### src/rtl/fpga_itrng_nibble_feeder.sv
// ---------------------------------------------------------------------------
// fpga_itrng_nibble_feeder
//
// Purpose:
//   Buffers 32-bit entropy words written by software and feeds them to the
//   Caliptra core's internal TRNG interface as 4-bit nibbles, least
//   significant nibble first. Nibbles are only delivered while the core
//   requests entropy, with a programmable number of idle cycles between
//   consecutive nibbles.
//
// Ports:
//   core_clk      block clock
//   cptra_rst_b   asynchronous active-low reset
//   wr_en         one-cycle pulse pushing wr_data into the word FIFO
//   wr_data       32-bit entropy word
//   fifo_reset    synchronous soft clear (same effect as reset), level
//   divisor       idle cycles inserted between nibbles
//   etrng_req     core requests entropy
//   itrng_data    nibble to the core
//   itrng_valid   one-cycle strobe qualifying itrng_data
//   fifo_empty    word FIFO holds no words
//   fifo_full     word FIFO holds DEPTH words
//   fifo_level    words held, 0..DEPTH
//   overflow      sticky: a write was dropped because the FIFO was full
//   nibble_count  total nibbles delivered, wraps modulo 2^32
// ---------------------------------------------------------------------------
module fpga_itrng_nibble_feeder #(
  parameter int DEPTH = 8,
  parameter int LVL_W = $clog2(DEPTH) + 1
) (
  input  logic             core_clk,
  input  logic             cptra_rst_b,
  input  logic             wr_en,
  input  logic [31:0]      wr_data,
  input  logic             fifo_reset,
  input  logic [31:0]      divisor,
  input  logic             etrng_req,
  output logic [3:0]       itrng_data,
  output logic             itrng_valid,
  output logic             fifo_empty,
  output logic             fifo_full,
  output logic [LVL_W-1:0] fifo_level,
  output logic             overflow,
  output logic [31:0]      nibble_count
);

  localparam int AW = $clog2(DEPTH);
  localparam int PW = AW + 1;
  localparam logic [PW-1:0] FULL_LVL = PW'(DEPTH);

  if ((DEPTH < 2) || ((DEPTH & (DEPTH - 1)) != 0)) begin : g_bad_depth
    $error("fpga_itrng_nibble_feeder: DEPTH must be a power of 2 and >= 2");
  end

  typedef enum logic [1:0] {
    ST_IDLE = 2'd0,
    ST_SEND = 2'd1,
    ST_GAP  = 2'd2
  } state_e;

  // Word storage and pointers (one extra bit distinguishes full from empty)
  logic [31:0]   mem_q [DEPTH];
  logic [PW-1:0] wr_ptr_q, wr_ptr_d;
  logic [PW-1:0] rd_ptr_q, rd_ptr_d;
  logic [PW-1:0] level;
  logic [31:0]   head_word;

  // Serialiser state
  state_e        state_q, state_d;
  logic [31:0]   sh_q, sh_d;
  logic [3:0]    nib_left_q, nib_left_d;
  logic [31:0]   cnt_q, cnt_d;

  // Registered outputs
  logic          valid_q, valid_d;
  logic [3:0]    data_q, data_d;
  logic          overflow_q, overflow_d;
  logic [31:0]   nibble_count_q, nibble_count_d;

  logic          pop;
  logic          push;

  assign level      = wr_ptr_q - rd_ptr_q;
  assign fifo_empty = (level == '0);
  assign fifo_full  = (level == FULL_LVL);
  assign fifo_level = LVL_W'(level);
  assign head_word  = mem_q[rd_ptr_q[AW-1:0]];

  // A word is only taken from the FIFO when reloading in IDLE. A write into a
  // full FIFO is still accepted when the pop frees the slot in the same cycle.
  assign pop  = (state_q == ST_IDLE) && etrng_req && !fifo_empty && !fifo_reset;
  assign push = wr_en && (!fifo_full || pop) && !fifo_reset;

  always_comb begin
    wr_ptr_d       = wr_ptr_q;
    rd_ptr_d       = rd_ptr_q;
    state_d        = state_q;
    sh_d           = sh_q;
    nib_left_d     = nib_left_q;
    cnt_d          = cnt_q;
    valid_d        = 1'b0;
    data_d         = data_q;
    overflow_d     = overflow_q;
    nibble_count_d = nibble_count_q;

    if (push) begin
      wr_ptr_d = wr_ptr_q + PW'(1);
    end
    if (pop) begin
      rd_ptr_d = rd_ptr_q + PW'(1);
    end
    if (wr_en && fifo_full && !pop) begin
      overflow_d = 1'b1;
    end

    case (state_q)
      ST_IDLE: begin
        if (pop) begin
          sh_d       = head_word;
          nib_left_d = 4'd8;
          state_d    = ST_SEND;
        end
      end

      ST_SEND: begin
        // With etrng_req low the partial word simply waits here.
        if (etrng_req) begin
          valid_d        = 1'b1;
          data_d         = sh_q[3:0];
          sh_d           = {4'h0, sh_q[31:4]};
          nib_left_d     = nib_left_q - 4'd1;
          nibble_count_d = nibble_count_q + 32'd1;
          if (divisor != 32'd0) begin
            cnt_d   = divisor;
            state_d = ST_GAP;
          end else if (nib_left_q == 4'd1) begin
            state_d = ST_IDLE;
          end
        end
      end

      ST_GAP: begin
        // The gap runs to completion regardless of etrng_req or divisor.
        cnt_d = cnt_q - 32'd1;
        if (cnt_q <= 32'd1) begin
          state_d = (nib_left_q != 4'd0) ? ST_SEND : ST_IDLE;
        end
      end

      default: begin
        state_d = ST_IDLE;
      end
    endcase

    // Soft clear wins over everything else in the cycle.
    if (fifo_reset) begin
      wr_ptr_d       = '0;
      rd_ptr_d       = '0;
      state_d        = ST_IDLE;
      nib_left_d     = 4'd0;
      cnt_d          = 32'd0;
      valid_d        = 1'b0;
      data_d         = 4'h0;
      overflow_d     = 1'b0;
      nibble_count_d = 32'd0;
    end
  end

  always_ff @(posedge core_clk or negedge cptra_rst_b) begin
    if (!cptra_rst_b) begin
      wr_ptr_q       <= '0;
      rd_ptr_q       <= '0;
      state_q        <= ST_IDLE;
      nib_left_q     <= 4'd0;
      cnt_q          <= 32'd0;
      valid_q        <= 1'b0;
      data_q         <= 4'h0;
      overflow_q     <= 1'b0;
      nibble_count_q <= 32'd0;
    end else begin
      wr_ptr_q       <= wr_ptr_d;
      rd_ptr_q       <= rd_ptr_d;
      state_q        <= state_d;
      nib_left_q     <= nib_left_d;
      cnt_q          <= cnt_d;
      valid_q        <= valid_d;
      data_q         <= data_d;
      overflow_q     <= overflow_d;
      nibble_count_q <= nibble_count_d;
    end
  end

  // Datapath storage carries no reset; nib_left and the pointers qualify it.
  always_ff @(posedge core_clk) begin
    sh_q <= sh_d;
    if (push) begin
      mem_q[wr_ptr_q[AW-1:0]] <= wr_data;
    end
  end

  assign itrng_valid  = valid_q;
  assign itrng_data   = data_q;
  assign overflow     = overflow_q;
  assign nibble_count = nibble_count_q;

endmodule

### config.mk
export PLATFORM = ihp-sg13g2
export DESIGN_NAME = fpga_itrng_nibble_feeder
export DESIGN_NICKNAME = d
export VERILOG_FILES = /design/src/rtl/fpga_itrng_nibble_feeder.sv
export SDC_FILE = /design/constraint.sdc
export NUM_CORES = 1
export LEC_CHECK = 0
export ABC_CLOCK_PERIOD_IN_PS = 2700
export BUFFER_PORTS_ARGS = -buffer_cell sg13g2_buf_4
export CORE_MARGIN = 22
export CORE_UTILIZATION = 60
export CTS_BUF_LIST = sg13g2_buf_16
export DETAILED_ROUTE_END_ITERATION = 8
export HOLD_SLACK_MARGIN = 0.05
export PLACE_DENSITY = 0.82
export SLEW_MARGIN = 20
export SYNTH_ARGS = -nofsm -noshare
export SYNTH_HDL_FRONTEND = slang
export SYNTH_SLANG_ARGS = --single-unit
export TNS_END_PERCENT = 10
### constraint.sdc
create_clock -name core_clk -period 2.7 [get_ports core_clk]
set_input_delay 0.54 -clock core_clk [delete_from_list [all_inputs] [get_ports core_clk]]
set_output_delay 0.54 -clock core_clk [all_outputs]
set_load 0.02 [all_outputs]
==> results of run 1 <==
## power by group through the flow
stage / clock network (W) / logic (W) / registers (W)
finish: 0.00463 / 0.00200 / 0.00942
global route: 0.00485 / 0.00219 / 0.00951
CTS: 0.00466 / 0.00200 / 0.00942
detailed placement: 0 / 0.00197 / 0.00948
global placement: 0 / 0.00191 / 0.00943
floorplan: 0 / 0.00164 / 0.00929
## path summary, 6_finish.rpt
path                             startpoint                to  slack, ps  cells past startpoint
worst min register to register     sh_q[28]          sh_q[28]        290                      2
max in group asynchronous       cptra_rst_b         cnt_q[23]       1560                      4
min in group asynchronous       cptra_rst_b  nibble_count[13]        470                      1
worst max-delay path            rd_ptr_q[0]           sh_q[9]        400                      9
worst max register to register  rd_ptr_q[0]           sh_q[9]        400                      9
worst min-delay path               sh_q[28]          sh_q[28]        290                      2
## routing by layer
metal / wire length, µm / up-vias
Metal2: 30500 / 5371
Metal5: 1 / -
Metal4: 1600 / 2
Metal3: 24500 / 214
Metal1: - / 6090
## through the flow
stage	total power [W]	worst slack (ps)	util (%)	instance area (µm²)	hold WS, ps
after global placement	0.0113	428	65.2	36000	280
after detailed placement	0.0114	388	65.2	36000	281
after global routing	0.0165	216	69.9	38600	307
final	0.0161	399	69.9	38600	286
after floorplan	0.0109	905	-	35500	267
after CTS	0.0161	379	69.9	38600	287
## worst min-delay path: cells and delay by family (launching register included)
family	cells	cell delay, ps
AND/OR/NAND/NOR	1	40
flip-flops	1	170
AO/OA/AOI/OAI	1	40
## cells by family (layout without fill, tap and decap cells)
kind of cell | Yosys count | in the layout | synth area share [%]
mux | 348 | 348 | 22.7
xor+xnor | 49 | 49 | 2.13
simple gates | 305 | 305 | 8.17
other cells | 1 | 288 | 0.0217
buf+inv | 189 | 335 | 6.89
flops | 372 | 372 | 54.5
compound gates | 196 | 196 | 5.53
## placed cells by master, fill, tap and decap left out, drive strengths merged, types with 17 or more instances in the layout
cell / instances
a22oi: 25
xnor2: 22
nand2: 72
a21oi: 75
tiehi: 288
nand3: 20
nor2: 76
nor2b: 32
and2: 32
mux2: 284
xor2: 27
nor4: 19
nor3: 17
buf: 310
dfrbpq: 372
inv: 25
o21ai: 91
mux4: 64
## cell type report
type / instances / area [µm²]
flip-flops and latches: 372 / 18200
fillers: 2262 / 16600
multi-input cells: 898 / 12900
repair buffers: 253 / 2680
clock buffers: 57 / 2590
tie cells: 288 / 2090
inverters: 24 / 131
clock inverters: 1 / 10.9
## registers in the layout, indices dropped and copies added (netlist names)
| name | count |
|---|---|
| mem_q | 256 |
| cnt_q | 32 |
| nibble_count | 32 |
| sh_q | 32 |
| itrng_data | 4 |
| nib_left_q | 4 |
| rd_ptr_q | 4 |
| wr_ptr_q | 4 |
| state_q | 2 |
| itrng_valid | 1 |
| overflow | 1 |
==> impl_results.md, run 1 <==
- Fin cells: 1893
- Post-CTS Setup Bufs: 0
- Worst path slowest cell: buf_1
- Clock network fraction of total power: 28.9%
- P&R area growth vs syn: 15.5%
- Drt total wl: 56700 µm
- Most used DFF post-synth: dfrbpq_1
- Total number of vias: 11700
- Worst-Skew Late Latency: 270 ps
- Final setup fails: 0
- Worst-Margin Slew: 478 ps
- GRT busiest layer: Metal2
- DRC: 0
- GR Util Metal4: 0.300%
- Synth top area share: 54.5%
- H-tree Lvls: 3
- Clock buffer depth: 3
- Min Tclk post-route: 2300 ps
- RSZ-0062 raised after global routing: false
- CP required: 2840 ps
- Switch Pwr: 0.00284 W
- DR iter-0 viols: 591
- Clk_skew: 8.97 ps
- Num rows: 62
- Final worst path period share: 85.2%
- Well Taps: 0
- Cell mode on critical path: buf_1
- Status: completed
- P per Cell Area: 416 nW/µm²
- Worst path cell trace: buf_1, buf_1, buf_1, buf_1, mux4_1, and2_1, a21oi_1, o21ai_1, mux2_1
- Clock sinks: 372
- Synth area leader: dfrbpq_1
- Cell Int Power: 0.0132 W
- Layout Nets: 1962
- CP Class: reg -> reg
- Vias in the first global route: 12400
- CP Launch Type: register
- Logic pwr share: 12.5%
- CTS Buf Count: 56
- Clock slew seen by the registers of the worst setup and hold paths: 20 ps
- Routed WL per cell: 29.9 µm
- Io pins: 113
- Top delay family on crit path: buffers and inverters
- Antenna diodes: 0
- Setup_tns: 0 ps
- GP Congestion: 0.487
- Most frequent cell after synthesis: dfrbpq_1
- Sequential-to-total area share from yosys stat: 54.5%
- Top cells by area, synth: dfrbpq_1, mux2_1, mux4_1, o21ai_1, a21oi_1
- Final antenna-violating net count: 0
- Reg power frac: 58.7%
- GRT overflow: 0
- Pin count of the biggest net entering global routing: 9
- Max Slew Vio Count: 0
- DRT Pass-1 Iters: 4
- Static Leak: 1330 nW
- Placed cells: 1835
- Metal2 Track Usage GR: 24.0%
- FMAX: 435 MHz
- WP buf/inv: 4
- Post-synth cell types: 36
- First-pass GRT wire length: 87600 µm
- Detailed Place HPWL: 42600 µm
- Hold Crit Class: reg -> reg
- VDD IR max: 7260 µV
- CP Capture Type: register
- Max Cap Viol: 0
- DIE HEIGHT: 280 µm
- Die area: 78400 µm²
- Worst path max stage delay: 340 ps
- Synth warn: 1
- Metal3 GRT Util: 14.6%
- Share of cells above drive strength 1: 10.5%
- Max Fanout on Critical Path: 7
- Mapped Avg Cell Area: 22.9 µm²
- CTS resizes: 0
- Via-to-Cell Ratio: 6.17
- Root buf cell: buf_16
- Core area: 55200 µm²
- CTS Hold Bufs: 0
- Die X: 280 µm
- Relative slew slack: 81.0%
- Max-fanout violation count: 0
- CTS tree: done
- Initial core utilization: 60.5%
- Net Sw Frac: 17.7%
- Synthesized area: 33400 µm²
- Flops & latches, synth: 372
- Tot GR Track Use: 9.47%
- Synth Instances: 1460
- Crit path arrival time: 2450 ps
- IO buf count: 112
- Initial antenna violation count: 0
- Fin. Hold Viols: 0
- Synth top cells by count: dfrbpq_1, mux2_1, buf_1, o21ai_1
No activity file was read; power rests on OpenSTA's default activity.
==> run 2: changes to the inputs <==
- CORE_MARGIN: 22 -> 25
==> impl_results.md, run 2 (synthesis results as in run 1) <==
- Initial core utilization: 60.6% (+0.12 points)
- VDD IR max: 6680 µV (-8.0%)
- Dpl ws: 320 ps (-67.5 ps)
- Max-fanout violation count: 0 (unchanged)
- RSZ-0062 raised after global routing: false
- DRT Pass-1 Iters: 5 (+1)
- Detailed Place HPWL: 43400 µm (+1.8%)
- Pin count of the biggest net entering global routing: 9 (unchanged)
- Final instance area: 38600 µm² (about the same)
- Max Cap Viol: 0 (unchanged)
- Relative slew slack: 80.6% (-0.33 points)
- Post-CTS Setup Bufs: 0 (unchanged)
- CP required: 2840 ps (about the same)
- Top delay family on crit path: simple AND/OR/NAND/NOR gates
- Share of cells above drive strength 1: 10.7% (+0.18 points)
- Setup_tns: 0 ps (unchanged)
- Antenna diodes: 0 (unchanged)
- IO buf count: 112 (unchanged)
- CP Launch Type: register
- Final setup fails: 0 (unchanged)
- Status: completed
- Well Taps: 0 (unchanged)
- CTS resizes: 0 (unchanged)
- CP Class: reg -> reg
- Final WS setup: 306 ps (-93.1 ps)
- CP Capture Type: register
- Num rows: 62 (unchanged)
- H-tree Lvls: 3 (unchanged)
- Worst path cell trace: buf_1, xnor2_1, nand3_1, or2_1, o21ai_1, nand2b_1, buf_1, mux2_1
- First-pass GRT wire length: 89600 µm (+2.2%)
- Post-Place Cell Area: 36000 µm² (about the same)
- GRT overflow: 0 (unchanged)
- Commonest non-fill, non-tap cell in the layout: dfrbpq_1
- CTS Hold Bufs: 0 (unchanged)
- Max Fanout on Critical Path: 8 (+1)
- DR iter-0 viols: 691 (+17%)
- FMAX: 418 MHz (-3.9%)
- Drt total wl: 57900 µm (+2.1%)
- Die X: 286 µm (+2.1%)
- Number of flip-flops in the largest register: 256 (unchanged)
- Crit path arrival time: 2540 ps (+90 ps)
- WP buf/inv: 2 (-2)
- Clk_skew: 5.52 ps (-3.45 ps)
- Worst-Margin Slew: 486 ps (+8.15 ps)
- Min Tclk post-route: 2390 ps (+93.1 ps)
- Cell mode on critical path: buf_1
- Clock sinks: 372 (unchanged)
- Core Util, Final: 70.0% (+0.14 points)
- Vias in the first global route: 12600 (+1.3%)
- Tot GR Track Use: 9.19% (-0.28 points)
- Initial antenna violation count: 0 (unchanged)
- Hold Crit Class: reg -> reg
- GP Congestion: 0.519 (+6.5%)
- Root buf cell: buf_16
- Most frequent cells in the layout: dfrbpq_1, tiehi, mux2_1
- Worst-Skew Late Latency: 270 ps (about the same)
- P per Cell Area: 417 nW/µm² (+0.15%)
- Io pins: 113 (unchanged)
- CTS tree: done
- Worst path slowest cell: o21ai_1
- Routed WL per cell: 30.6 µm (+2.3%)
- Clock slew seen by the registers of the worst setup and hold paths: 20 ps (about the same)
- Layout Nets: 1958 (-0.20%)
- Final worst path period share: 88.7% (+3.4 points)
- Final antenna-violating net count: 0 (unchanged)
- # fillers: 2284 (+0.97%)
- Total number of vias: 11800 (+1.0%)
- P&R area growth vs syn: 15.5% (about the same)
- Core area: 55100 µm² (-0.20%)
- Worst path max stage delay: 370 ps (+30 ps)
- Static Leak: 1320 nW (-0.74%)
- Fin. Hold Viols: 0 (unchanged)
- Hold slack: 294 ps (+7.72 ps)
- DRC: 0 (unchanged)
- DIE HEIGHT: 286 µm (+2.1%)
- Die area: 81800 µm² (+4.3%)
- Clock buffer depth: 3 (unchanged)
- Via-to-Cell Ratio: 6.25 (+1.3%)
- CTS Buf Count: 56 (unchanged)
- Max Slew Vio Count: 0 (unchanged)
## run 2: cell count changes in the layout (fill, tap and decap cells not counted)
cell	delta
buf_8	+1
buf_1	-7
buf_2	+1
buf_4	+1
## run 2: stage by stage
| step | total power (W) | cells |
|---|---|---|
| finish | 0.0161 | 1889 |
| global route | 0.0166 | 1889 |
| CTS | 0.0161 | 1889 |
| detailed placement | 0.0115 | 1831 |
| global placement | 0.0114 | 1831 |
| floorplan | 0.0109 | 1747 |
## run 2: worst reg2reg max path, delay by kind of cell (launching register included)
family,cells,stage delay (ps)
AO/OA/AOI/OAI,1,370
AND/OR/NAND/NOR,3,830
multiplexers,1,230
flip-flops,1,230
XOR/XNOR,1,160
buffers and inverters,2,450
## run 2: area by class of cell
cell class | count | area [µm²] | share of cell area, %
multi-input cells | 898 | 12900 | 33.4
repair buffers | 249 | 2680 | 6.94
flip-flops and latches | 372 | 18200 | 47.2
clock buffers | 57 | 2590 | 6.70
clock inverters | 1 | 10.9 | 0.0282
tie cells | 288 | 2090 | 5.41
inverters | 24 | 131 | 0.338
## run 2: worst paths after layout
check,from,end,slack (ps),cells past startpoint
max in group asynchronous,cptra_rst_b,nibble_count[20],1550,4
max,rd_ptr_q[1],mem_q[0][16],310,8
min in group asynchronous,cptra_rst_b,cnt_q[19],490,1
min reg2reg,sh_q[29],sh_q[29],290,2
max reg2reg,rd_ptr_q[1],mem_q[0][16],310,8
min,sh_q[29],sh_q[29],290,2
## run 2: power breakdown
| group | total, W | internal (W) | switching, W |
|---|---|---|---|
| combinational | 0.00201 | 0.00116 | 0.000857 |
| sequential | 0.00942 | 0.00900 | 0.000422 |
| clock | 0.00465 | 0.00307 | 0.00158 |
| total | 0.0161 | 0.0132 | 0.00286 |
## run 2: routing by layer
metal | track usage (%) | up-vias | routed length (µm)
Metal3 | 14.4 | 243 | 25100
Metal5 | 0 | - | 19
Metal4 | 0.189 | 3 | 1650
Metal1 | - | 6095 | -
Metal2 | 23.1 | 5457 | 31100
